--- src/rtl/scalar_reg_wr_arbiter.sv ---
// Round-robin write-port arbiter sharing the integer and FP scalar register file write ports.
// Optional macro SCALAR_ARB_X0_ZERO_EN: integer writes to index 0 are accepted but suppressed.
module scalar_reg_wr_arbiter #(
    parameter int NUM_REQ          = 3,
    parameter int SCALAR_REG_WIDTH = 64,
    parameter int SCALAR_REG_DEPTH = 32,
    localparam int PTR_W           = $clog2(SCALAR_REG_DEPTH)
) (
    input  logic                                clk,
    input  logic                                reset,
    input  logic                                flush,
    input  logic [NUM_REQ-1:0]                  req_valid,
    input  logic [NUM_REQ-1:0]                  req_fp,
    input  logic [NUM_REQ*PTR_W-1:0]            req_ptr,
    input  logic [NUM_REQ*SCALAR_REG_WIDTH-1:0] req_data,
    output logic [NUM_REQ-1:0]                  req_ready,
    output logic                                write,
    output logic [PTR_W-1:0]                    wr_access_ptr,
    output logic [SCALAR_REG_WIDTH-1:0]         write_data,
    output logic                                fwrite,
    output logic [PTR_W-1:0]                    wr_faccess_ptr,
    output logic [SCALAR_REG_WIDTH-1:0]         fwrite_data
);

    localparam int RR_W = $clog2(NUM_REQ);

    logic [NUM_REQ-1:0]          int_match;
    logic [NUM_REQ-1:0]          fp_match;
    logic [PTR_W-1:0]            ptr_arr  [NUM_REQ];
    logic [SCALAR_REG_WIDTH-1:0] data_arr [NUM_REQ];

    logic [RR_W-1:0] rr_int_reg, rr_int_next;
    logic [RR_W-1:0] rr_fp_reg,  rr_fp_next;
    logic [RR_W:0]   int_pick, fp_pick;
    logic [RR_W-1:0] int_idx, fp_idx;
    logic            int_grant, fp_grant;
    logic            int_wr_en;

    logic                        write_reg;
    logic [PTR_W-1:0]            wr_ptr_reg;
    logic [SCALAR_REG_WIDTH-1:0] wr_data_reg;
    logic                        fwrite_reg;
    logic [PTR_W-1:0]            fwr_ptr_reg;
    logic [SCALAR_REG_WIDTH-1:0] fwr_data_reg;

    assign int_match = req_valid & ~req_fp;
    assign fp_match  = req_valid &  req_fp;

    generate
        for (genvar gi = 0; gi < NUM_REQ; gi++) begin : g_slice
            assign ptr_arr[gi]  = req_ptr[gi*PTR_W +: PTR_W];
            assign data_arr[gi] = req_data[gi*SCALAR_REG_WIDTH +: SCALAR_REG_WIDTH];
        end
    endgenerate

    // Returns {hit, index}: lowest match at or above start, else lowest match overall (wrap).
    function automatic logic [RR_W:0] rr_pick(input logic [NUM_REQ-1:0] match,
                                              input logic [RR_W-1:0]    start);
        logic [RR_W-1:0] any_idx;
        logic [RR_W-1:0] up_idx;
        logic            any_hit;
        logic            up_hit;
        any_idx = '0;
        up_idx  = '0;
        any_hit = 1'b0;
        up_hit  = 1'b0;
        for (int i = NUM_REQ - 1; i >= 0; i--) begin
            if (match[i]) begin
                any_idx = RR_W'(i);
                any_hit = 1'b1;
                if (RR_W'(i) >= start) begin
                    up_idx = RR_W'(i);
                    up_hit = 1'b1;
                end
            end
        end
        return {any_hit, (up_hit ? up_idx : any_idx)};
    endfunction

    always_comb begin
        int_pick    = rr_pick(int_match, rr_int_reg);
        fp_pick     = rr_pick(fp_match, rr_fp_reg);
        int_idx     = int_pick[RR_W-1:0];
        fp_idx      = fp_pick[RR_W-1:0];
        int_grant   = int_pick[RR_W] && !flush;
        fp_grant    = fp_pick[RR_W] && !flush;
        rr_int_next = (int_idx == RR_W'(NUM_REQ - 1)) ? '0 : int_idx + RR_W'(1);
        rr_fp_next  = (fp_idx == RR_W'(NUM_REQ - 1)) ? '0 : fp_idx + RR_W'(1);
        req_ready   = '0;
        if (int_grant) req_ready[int_idx] = 1'b1;
        if (fp_grant)  req_ready[fp_idx]  = 1'b1;
    end

`ifdef SCALAR_ARB_X0_ZERO_EN
    // x0 stays hard-wired to zero: the grant still completes, the write is dropped.
    assign int_wr_en = int_grant && (ptr_arr[int_idx] != '0);
`else
    assign int_wr_en = int_grant;
`endif

    always_ff @(posedge clk or negedge reset) begin
        if (!reset) begin
            rr_int_reg   <= '0;
            rr_fp_reg    <= '0;
            write_reg    <= 1'b0;
            wr_ptr_reg   <= '0;
            wr_data_reg  <= '0;
            fwrite_reg   <= 1'b0;
            fwr_ptr_reg  <= '0;
            fwr_data_reg <= '0;
        end else begin
            write_reg  <= int_wr_en;
            fwrite_reg <= fp_grant;
            if (int_grant) begin
                rr_int_reg  <= rr_int_next;
                wr_ptr_reg  <= ptr_arr[int_idx];
                wr_data_reg <= data_arr[int_idx];
            end
            if (fp_grant) begin
                rr_fp_reg    <= rr_fp_next;
                fwr_ptr_reg  <= ptr_arr[fp_idx];
                fwr_data_reg <= data_arr[fp_idx];
            end
        end
    end

    assign write          = write_reg;
    assign wr_access_ptr  = wr_ptr_reg;
    assign write_data     = wr_data_reg;
    assign fwrite         = fwrite_reg;
    assign wr_faccess_ptr = fwr_ptr_reg;
    assign fwrite_data    = fwr_data_reg;

endmodule
--- config.mk ---
export PLATFORM = ihp-sg13g2
export DESIGN_NAME = scalar_reg_wr_arbiter
export DESIGN_NICKNAME = d
export VERILOG_FILES = /design/src/rtl/scalar_reg_wr_arbiter.sv
export SDC_FILE = /design/constraint.sdc
export NUM_CORES = 1
export LEC_CHECK = 0
export BUFFER_PORTS_ARGS = -buffer_cell sg13g2_buf_2
export CAP_MARGIN = 5
export CELL_PAD_IN_SITES_DETAIL_PLACEMENT = 1
export CELL_PAD_IN_SITES_GLOBAL_PLACEMENT = 2
export CORE_MARGIN = 17
export CORE_UTILIZATION = 32
export CTS_CLUSTER_DIAMETER = 40
export DETAILED_ROUTE_END_ITERATION = 7
export GPL_ROUTABILITY_DRIVEN = 1
export PLACE_DENSITY = 0.78
export SLEW_MARGIN = 40
export SYNTH_ARGS = -nofsm -noshare
export SYNTH_HDL_FRONTEND = slang
export SYNTH_SLANG_ARGS = --single-unit
--- constraint.sdc ---
create_clock -name clk -period 1.6 [get_ports clk]
set_input_delay 0.16 -clock clk [delete_from_list [all_inputs] [get_ports clk]]
set_output_delay 0.16 -clock clk [all_outputs]
set_load 0.02 [all_outputs]
After elaboration in Yosys (flattened, before gate mapping)
Cells that the tools add are included.
- word-level logic and storage cells: 93
- input bits: 216
- register bits: 144
- bitwise gates (word level): 6
- equality and inequality tests: 2
- add/subtract/negate cells: 2
- $lt $le $gt $ge: 12
- reductions and logical operators: 5
- mux-type cells: 58
- operators with widths (kind ; count):
    $bmux W64 S2 ; 2
    $mux W64 ; 4
    $mux W2 ; 22
    $bmux W5 S2 ; 2
    $mux W1 ; 20
    $mux W5 ; 4
    $ge A1 B2 Y1 const A ; 4
    $and A3 B3 Y3 ; 2
    $ge A3 B3 Y1 const B ; 2
    $lt A2 B3 Y1 const B ; 2
    $mux W3 ; 2
    $not A2 Y3 ; 2
    $add A2 B1 Y2 const B ; 2
    $demux W1 S2 ; 2
    $eq A2 B2 Y1 const B ; 2
    $ge A2 B1 Y1 const B ; 2
    $ge A2 B2 Y1 const A ; 2
    $logic_and A1 B1 Y1 ; 4
    $not A3 Y3 ; 1
    $or A3 B3 Y3 ; 1
    $logic_not A1 Y1 ; 1

Depth between registers and ports, before layout
Gate-level depths: netlist (run 1).
- depth in word-level cells: 15
- mapped depth: 10
- mapped depth without buffers: 6

Worst setup path after synthesis (run 1)
No wires, ideal clock.
- path kind: register to output
- start: register rr_int_reg[1]
- end: output port req_ready[1]
- buffers on the path: 4
- slack: 0.399 ns
- stages on the path, launching flop included: 9
- data required time: 1.440 ns
- arrival time: 1.041 ns
- cells stage by stage: dfrbpq_1 buf_8 nand3b_1 nor2_2 buf_4 or4_1 buf_8 buf_16 o21ai_1
- word-level cells in the longest chain between the ends: 15
- elaborated cells on any way between the ends: 24
- classes of those cells: order compare: 5; mux: 17; bitwise: 1; reduce/logical: 1
- RTL lines (element ; line ; RTL):
    start, declared ; 32 ; logic [RR_W-1:0] rr_int_reg, rr_int_next;
    start signal, assigned ; 115 ; rr_int_reg <= rr_int_next;
    $ge A2 B2 Y1 ; 71 ; if (RR_W'(i) >= start) begin
    $mux W1 or $mux W2 (tied branches) ; 71 ;
    $mux W1 or $mux W2 (tied branches) ; 68 ; if (match[i]) begin
    $mux W1 or $mux W2 (tied branches) ; 71 ;
    $mux W1 or $mux W2 (tied branches) ; 68 ;
    $mux W1 or $mux W2 (tied branches) ; 71 ;
    $mux W1 or $mux W2 (tied branches) ; 68 ;
    $mux W2 (*) ; 77 ; return {any_hit, (up_hit ? up_idx : any_idx)};
    $lt A2 B3 Y1 (implied by the code) or $ge A2 B1 Y1 (tied branches) ; 90 ; if (int_grant) req_ready[int_idx] = 1'b1;
    $logic_and A1 B1 Y1 (implied by the code) ; 90 ;
    $mux W1 (implied by the code) ; 90 ;
    $demux W1 S2 (*) ; 90 ;
    $mux W3 (*) ; 90 ;
    $or A3 B3 Y3 (no source line) ; n/a ;
    $mux W3 (*) ; 91 ; if (fp_grant) req_ready[fp_idx] = 1'b1;
    end, declared ; 16 ; output logic [NUM_REQ-1:0] req_ready,
Every way passes the cells marked *; elsewhere a longest branch is shown, timed or not.

Final worst setup path (run 1)
Ends and elaborated chain as after synthesis.

==> impl_metrics.csv, run 1 <==
group,metric,value,unit
cts,clock_root_buffer_master,"sg13g2_buf_8",
power_and_ir_drop,total_leakage_power,1723,nW
setup_path,worst-endpoint-arrival,1.36,ns
floorplanning,tap_cells,0,
setup_path,cell_chain_critical_path,"buf_8, inv_1, nor2_1, or4_1, buf_8, buf_4, o21ai_1, buf_2",
timing,timing.final.crit_period,1.520,ns
setup_path,setup.worst_path.start,"rr_int_reg[1]$_DFFE_PN0P_",
floorplanning,initial_core_util,32.78,%
run_status,status,"complete, but fails checks",
run_status,failing_checks,"max-fanout violations",
setup_path,worstSetupPathType,"reg2out",
setup_path,critical-path-slowest-cell,"sg13g2_or4_1",
synth,yosysTopAreaCell,"sg13g2_dfrbpq_1",
grt,grt_max_degree,17,
timing,transition_time_at_the_pin_with_the_least_slew_margin,0.2931,ns
drt,drt-wirelength-per-cell,37.59,um
synth,syn-instance-count,996,
setup_path,worst-r2r-cell-count,8,
cts,cts_made_buffers,49,
setup_path,cpLargestDelayFamily,"buffers and inverters",
cts,clk_path_buf_depth,3,
placement,placement.io_buffers,358,
timing,setup-violations-final,0,
setup_path,crit_required,1.44,ns
placement,cell_count_after_placement,1451,
floorplanning,die_area,0.06663,mm2
setup_path,end_kind,"output pin",
run,number_of_maximum_capacitance_violations,0,
hold_path,hold_path_class,"in2reg",
final_layout,layout.nets,1730,
power_and_ir_drop,vdd_ir_drop_max,0.008168,V
timing,rsz0062_at_grt,"false",
floorplanning,design.portCount,359,
timing,post-route-period-util,95.00,%
grt,initial_antenna_violation_count,0,
grt,global_route.usage.total,10.99,%
setup_path,reg2reg_to,"write_data[33]$_DFFE_PN0P_",
final_layout,layout-drive-gt1-share,30.96,%
power_and_ir_drop,power-per-cell-area,604.6,mW/mm2
setup_path,r2r_start,"rr_int_reg[1]$_DFFE_PN0P_",
setup_path,worstSetupStartpointType,"flip-flop",
synth,syn_avg_cell_area,16.14,um2
cts,cts_tree,"done",
drt,drt_iter0_markers,541,
floorplanning,core-area,0.04904,mm2
timing,timing_max_transition_violations_final,0,
grt,globalRouteOverflowTotal,0,
setup_path,crit_path_max_incr_delay,0.23,ns
hold_path,holdPathStages,3,
cts,clk_pin_slew,0.03,ns
placement,place_hpwl,46.82,mm
synth,ys_seq_elements,144,
setup_path,critical_path.most_common_cell,"sg13g2_buf_8",
hold_path,hold-path-endpoint,"write_data[1]$_DFFE_PN0P_",
cts,cts.htree.levels,5,
cts,clock_sink_count,144,
drt,firstDrtPassIters,5,
drt,routed_via_density,6.247,
setup_path,worst-path-max-fanout,5,
synth,ys_dominant_reg_cell,"sg13g2_dfrbpq_1",
synth,netlist_top_cells_count,"sg13g2_o21ai_1 (214), sg13g2_dfrbpq_1 (144), sg13g2_nand2_1 (142)",
synth,synth.lib_cells_used.distinct,29,
synth,synth.area.top_cells,"sg13g2_dfrbpq_1 (44%), sg13g2_o21ai_1 (12%), sg13g2_a21o_1 (11%)",
synth,total_nets_after_synthesis,1212,
floorplanning,floorplan.die.width,258.1,um
synth,syn_area,0.01608,mm2
drt,route.detailed.drc,0,
final_layout,final_std_cell_area_no_fill,0.02165,mm2
timing,fmaxAchievable,657.9,MHz
timing,timing_hold_violations_final,0,
synth,synth.yosys.seq_area_share,43.88,%
final_layout,fin_cells,1528,
synth,most_frequently_used_cell_type_in_the_post_synthesis_netlist,"sg13g2_o21ai_1",
placement,post_dp_cell_area,0.01987,mm2
grt,grt_first_pass_wirelength,82.20,mm
drt,final_wirelength,57.44,mm
timing,final.setup_skew,0.006079,ns
setup_path,worst_path_bufs_invs,5,
hold_path,hold_path_startpoint,"req_data[129]",
setup_path,reg2reg_setup_slack,0.12,ns
timing,max_slew_margin,88.31,%
cts,clk_latency,0.37,ns
floorplanning,row_count,58,
final_layout,num_antenna_cells,0,
synth,yosys.area.top_type_share,43.88,%
drt,detailroute.via_count,9545,
floorplanning,floorplan_die_height,258.1,um
timing,drv_fanout,1,
drt,ant_nets,0,
grt,grt_pass1_vias,10349,
synth,synth-warning-count,1,
placement,gp_congestion,0.6058,
final_layout,flow.area_growth_from_synthesis,34.71,%
-- worst register-to-register path, stage by stage, from the launching register on --
cell	delay (ns)
sg13g2_dfrbpq_2	0.21
sg13g2_nand3b_1	0.13
sg13g2_nor2_2	0.12
sg13g2_or4_1	0.14
sg13g2_buf_8	0.08
sg13g2_buf_1	0.18
sg13g2_buf_1	0.24
sg13g2_a221oi_1	0.14
sg13g2_o21ai_1	0.11
-- through the flow --
stage	hold slack, ns	setup WS [ns]	utilization, %	setup TNS, ns	power [W]
floorplan	0.2570	0.3991	-	0	0.007360
global placement	0.2715	0.1691	40.52	0	0.008623
detailed placement	0.2766	0.1122	40.52	0	0.008663
CTS	0.004199	-0.01319	44.00	-0.01319	0.01311
global route	0.004557	0.0006811	44.16	0	0.01358
finish	0.03564	0.07996	44.16	0	0.01309
-- how the worst max path moves through the flow --
| stage | end | cells past startpoint |
|---|---|---|
| 2_1_floorplan | req_ready[1] | 8 |
| 3_3_place_gp | write_data[0]$_DFFE_PN0P_ | 8 |
| 3_5_place_dp | write_data[13]$_DFFE_PN0P_ | 8 |
| 4_1_cts | req_ready[1] | 8 |
| 5_1_grt | req_ready[1] | 8 |
| 6_report | req_ready[1] | 8 |
-- where the power goes --
group | switching, W | internal, W
logic | 0.00155 | 0.00112
clock network | 0.00144 | 0.00300
registers | 0.000273 | 0.00572
total | 0.00326 | 0.00983
-- layout by cell type (no fill, tap or decap), types with 6 or more instances in the layout --
| master | n |
|---|---|
| sg13g2_buf_2 | 395 |
| sg13g2_o21ai_1 | 214 |
| sg13g2_dfrbpq_1 | 143 |
| sg13g2_nand2_1 | 142 |
| sg13g2_buf_1 | 142 |
| sg13g2_a21o_1 | 141 |
| sg13g2_inv_1 | 92 |
| sg13g2_a221oi_1 | 71 |
| sg13g2_mux2_1 | 68 |
| sg13g2_buf_8 | 47 |
| sg13g2_buf_16 | 16 |
| sg13g2_nor2_1 | 9 |
| sg13g2_buf_4 | 9 |
| sg13g2_nand2b_1 | 6 |
| sg13g2_dlygate4sd3_1 | 6 |
-- cell families (layout without fill, tap and decap cells) --
group / count (synthesis) / in the layout / synth area share [%]
flops: 144 / 144 / 43.88
compound gates: 434 / 434 / 30.15
mux: 68 / 68 / 7.675
simple gates: 174 / 174 / 8.239
buf+inv: 176 / 708 / 10.06
-- layer usage --
layer / vias to the layer above / global-route usage [%] / wire, um
Metal1: 4709 / - / -
Metal2: 4652 / 25.58 / 29150
Metal3: 181 / 18.96 / 27170
Metal4: 3 / 0 / 1104
Metal5: - / 0 / 21
-- layout make-up --
| class | count | area [um2] |
|---|---|---|
| Sequential cell | 144 | 7056 |
| Fill cell | 3475 | 27380 |
| Inverter | 77 | 424.6 |
| Clock buffer | 49 | 1504 |
| Timing Repair Buffer | 566 | 5173 |
| Clock inverter | 16 | 87.09 |
| Multi-Input combinational cell | 676 | 7410 |
-- what timing repair did --
item | 4_1_cts | 5_1_grt
setup buffers | 2 | 5
endpoints found under the setup margin | 2 | 2
pin swaps | 2 | 5
resized for setup | 3 | 6
hold buffers | 6 | 0
hold endpoints to repair | 6 | 0
No activity file was read; power rests on OpenSTA's default activity.
==> run 2, diff against run 1 <==
--- a/config.mk
+++ b/config.mk
@@ -9,12 +9,14 @@
 export CAP_MARGIN = 5
 export CELL_PAD_IN_SITES_DETAIL_PLACEMENT = 1
 export CELL_PAD_IN_SITES_GLOBAL_PLACEMENT = 2
-export CORE_MARGIN = 17
+export CORE_MARGIN = 20
 export CORE_UTILIZATION = 32
 export CTS_CLUSTER_DIAMETER = 40
 export DETAILED_ROUTE_END_ITERATION = 7
 export GPL_ROUTABILITY_DRIVEN = 1
 export PLACE_DENSITY = 0.78
+export REMOVE_ABC_BUFFERS = 1
+export SKIP_CTS_REPAIR_TIMING = 1
 export SLEW_MARGIN = 40
 export SYNTH_ARGS = -nofsm -noshare
 export SYNTH_HDL_FRONTEND = slang
==> run 2 against run 1 <==
The run still ends with max-fanout violations unresolved. Clock power about the same. Non-clock buffer count down 18. First-iteration DRC count down 28%. Count of clock-buffer cells in the layout unchanged. Die area up 4.7%. Combinational power about the same. Setup slack better by 0.024 ns. Clock skew about the same. Routed wire length up 0.85%. Sequential share of layout area up 0.41 points. Critical path depth down 2.
==> impl_metrics.csv, run 2 (same netlist as run 1, synthesis figures left out) <==
group,metric,value,unit
setup_path,worstSetupPathType,"reg2out",
setup_path,worstSetupStartpointType,"flip-flop",
drt,drt_iter0_markers,387,
setup_path,worst_path_bufs_invs,2,
drt,route.detailed.drc,0,
setup_path,reg2reg_setup_slack,0.11,ns
drt,ant_nets,0,
setup_path,worst-r2r-cell-count,8,
grt,grt_max_degree,17,
drt,routed_via_density,6.223,
setup_path,setup.worst_path.start,"rr_int_reg[1]$_DFFE_PN0P_",
grt,grt_pass1_vias,10283,
drt,drt-wirelength-per-cell,38.36,um
cts,clk_path_buf_depth,3,
setup_path,cpLargestDelayFamily,"simple AND/OR/NAND/NOR gates",
timing,transition_time_at_the_pin_with_the_least_slew_margin,0.2599,ns
timing,setup-violations-final,0,
final_layout,fillerInstances,3493,
setup_path,cell_chain_critical_path,"nand3b_1, nor2_2, or4_1, buf_8, o21ai_1, buf_2",
cts,clock_root_buffer_master,"sg13g2_buf_8",
floorplanning,row_count,58,
setup_path,crit_required,1.44,ns
setup_path,r2r_start,"rr_int_reg[1]$_DFFE_PN0P_",
setup_path,path_depth,6,
cts,cts_tree,"done",
hold_path,hold_path_class,"in2reg",
run_status,status,"complete, but fails checks",
drt,routed-wl-metal3,28.32,mm
final_layout,multiInputGateArea,0.007415,mm2
timing,timing_hold_violations_final,0,
floorplanning,initial_core_util,32.78,%
grt,initial_antenna_violation_count,0,
final_layout,layout-drive-gt1-share,30.53,%
setup_path,end_kind,"output pin",
hold_path,hold_path_startpoint,"req_data[144]",
setup_path,critical-path-slowest-cell,"sg13g2_or4_1",
timing,timing_max_transition_violations_final,0,
cts,cts_made_buffers,49,
hold_path,holdPathStages,3,
hold_path,hold-path-endpoint,"write_data[16]$_DFFE_PN0P_",
drt,final_wirelength,57.93,mm
power_and_ir_drop,power-per-cell-area,610.3,mW/mm2
placement,dpl_worst_slack,0.1171,ns
final_layout,layout.cells.most_common_list,"sg13g2_buf_2 (384), sg13g2_o21ai_1 (214), sg13g2_buf_1 (144)",
final_layout,layout.nets,1712,
power_and_ir_drop,power_frac_clock,33.9,%
timing,max_slew_margin,89.63,%
floorplanning,die_area,0.06977,mm2
final_layout,flow.area_growth_from_synthesis,33.08,%
floorplanning,design.portCount,359,
run_status,failing_checks,"max-fanout violations",
drt,metal2_length,28.60,mm
cts,cts.htree.levels,5,
timing,fmaxAchievable,668.4,MHz
floorplanning,floorplan.die.width,264.1,um
placement,placement.io_buffers,358,
timing,post-route-period-util,93.50,%
drt,detailroute.via_count,9396,
floorplanning,tap_cells,0,
timing,drv_fanout,1,
timing,final_setup_margin,0.1040,ns
cts,clk_pin_slew,0.03,ns
power_and_ir_drop,combinationalPowerShare,20.2,%
final_layout,fin_cells,1510,
grt,globalRouteOverflowTotal,0,
cts,clock_sink_count,144,
floorplanning,core-area,0.04904,mm2
grt,global_route.usage.total,10.62,%
timing,final.setup_skew,0.006449,ns
power_and_ir_drop,netSwitchingFraction,24.88,%
power_and_ir_drop,total_leakage_power,1739,nW
power_and_ir_drop,power.switching,0.003248,W
final_layout,final-seq-area,0.007058,mm2
setup_path,worst-endpoint-arrival,1.34,ns
setup_path,reg2reg_to,"write_data[53]$_DFFE_PN0P_",
final_layout,num_antenna_cells,0,
power_and_ir_drop,share_seq_of_total_power,45.9,%
setup_path,worst-path-max-fanout,3,
grt,grt_first_pass_wirelength,82.69,mm
setup_path,crit_path_max_incr_delay,0.26,ns
drt,routed-wl-metal4,1.006,mm
final_layout,layout_commonest_cell,"sg13g2_buf_2",
power_and_ir_drop,vdd_ir_drop_max,0.01022,V
placement,place_hpwl,48.15,mm
placement,gp_congestion,0.5880,
power_and_ir_drop,power.internal,0.009807,W
drt,firstDrtPassIters,4,
timing,timing.final.crit_period,1.496,ns
placement,cell_count_after_placement,1442,
floorplanning,floorplan_die_height,264.1,um
cts,clk_latency,0.37,ns
power_and_ir_drop,fin_total_pwr,0.01306,W
run,number_of_maximum_capacitance_violations,0,
==> run 2: cell types whose count changed in the layout (fill, tap and decap cells not counted), moves of 2 or more <==
cell                  before  now
sg13g2_buf_1             142  144
sg13g2_buf_2             395  384
sg13g2_buf_8              47   42
sg13g2_dlygate4sd3_1       6    1
==> run 2: metrics by stage <==
step,area (um2),hold slack [ns],setup TNS (ns),utilization (%)
finish,21390,0.03559,0,43.63
global route,21390,0.009285,-0.006075,43.63
CTS,21320,-0.01006,0,43.47
detailed placement,19720,0.2780,0,40.22
global placement,19720,0.2730,0,40.22
floorplan,14880,0.2570,-207.72,-
==> run 2: layout make-up <==
| cell class | instances | area share, % |
|---|---|---|
| clock buffers | 49 | 7.031 |
| clock inverters | 16 | 0.4071 |
| inverters | 77 | 1.993 |
| multi-input cells | 676 | 34.66 |
| flip-flops and latches | 144 | 32.99 |
| repair buffers | 548 | 22.92 |
==> run 2: worst max-delay path by stage <==
| stage | endpoint | slack [ns] |
|---|---|---|
| finish | req_ready[1] | 0.10 |
| CTS | req_ready[1] | 0.008 |
| detailed placement | write_data[9]$_DFFE_PN0P_ | 0.12 |
| global placement | write_data[9]$_DFFE_PN0P_ | 0.18 |
| global route | req_ready[1] | -0.004 |
| floorplan | write_data[62]$_DFFE_PN0P_ | -1.50 |
==> run 2: power by group through the flow <==
stage / Clock [W] / Sequential, W / Combinational, W
CTS: 0.00445 / 0.00600 / 0.00263
finish: 0.00443 / 0.00599 / 0.00263
detailed placement: 0 / 0.00603 / 0.00262
global route: 0.00464 / 0.00605 / 0.00285
floorplan: 0 / 0.00633 / 0.000970
global placement: 0 / 0.00602 / 0.00258
==> run 2: worst min-delay path, delay by kind of cell <==
family	cells	cell delay, ns
AOI/OAI and AO/OA	2	0.15
buffers and inverters	1	0.06
==> run 2: metal layers <==
| metal | part of all wire (%) | vias up | track usage [%] |
|---|---|---|---|
| Metal4 | 1.7 | 0 | 0.08092 |
| Metal2 | 49 | 4585 | 24.38 |
| Metal1 | - | 4665 | - |
| Metal3 | 49 | 146 | 18.55 |
| Metal5 | 0 | - | 0 |
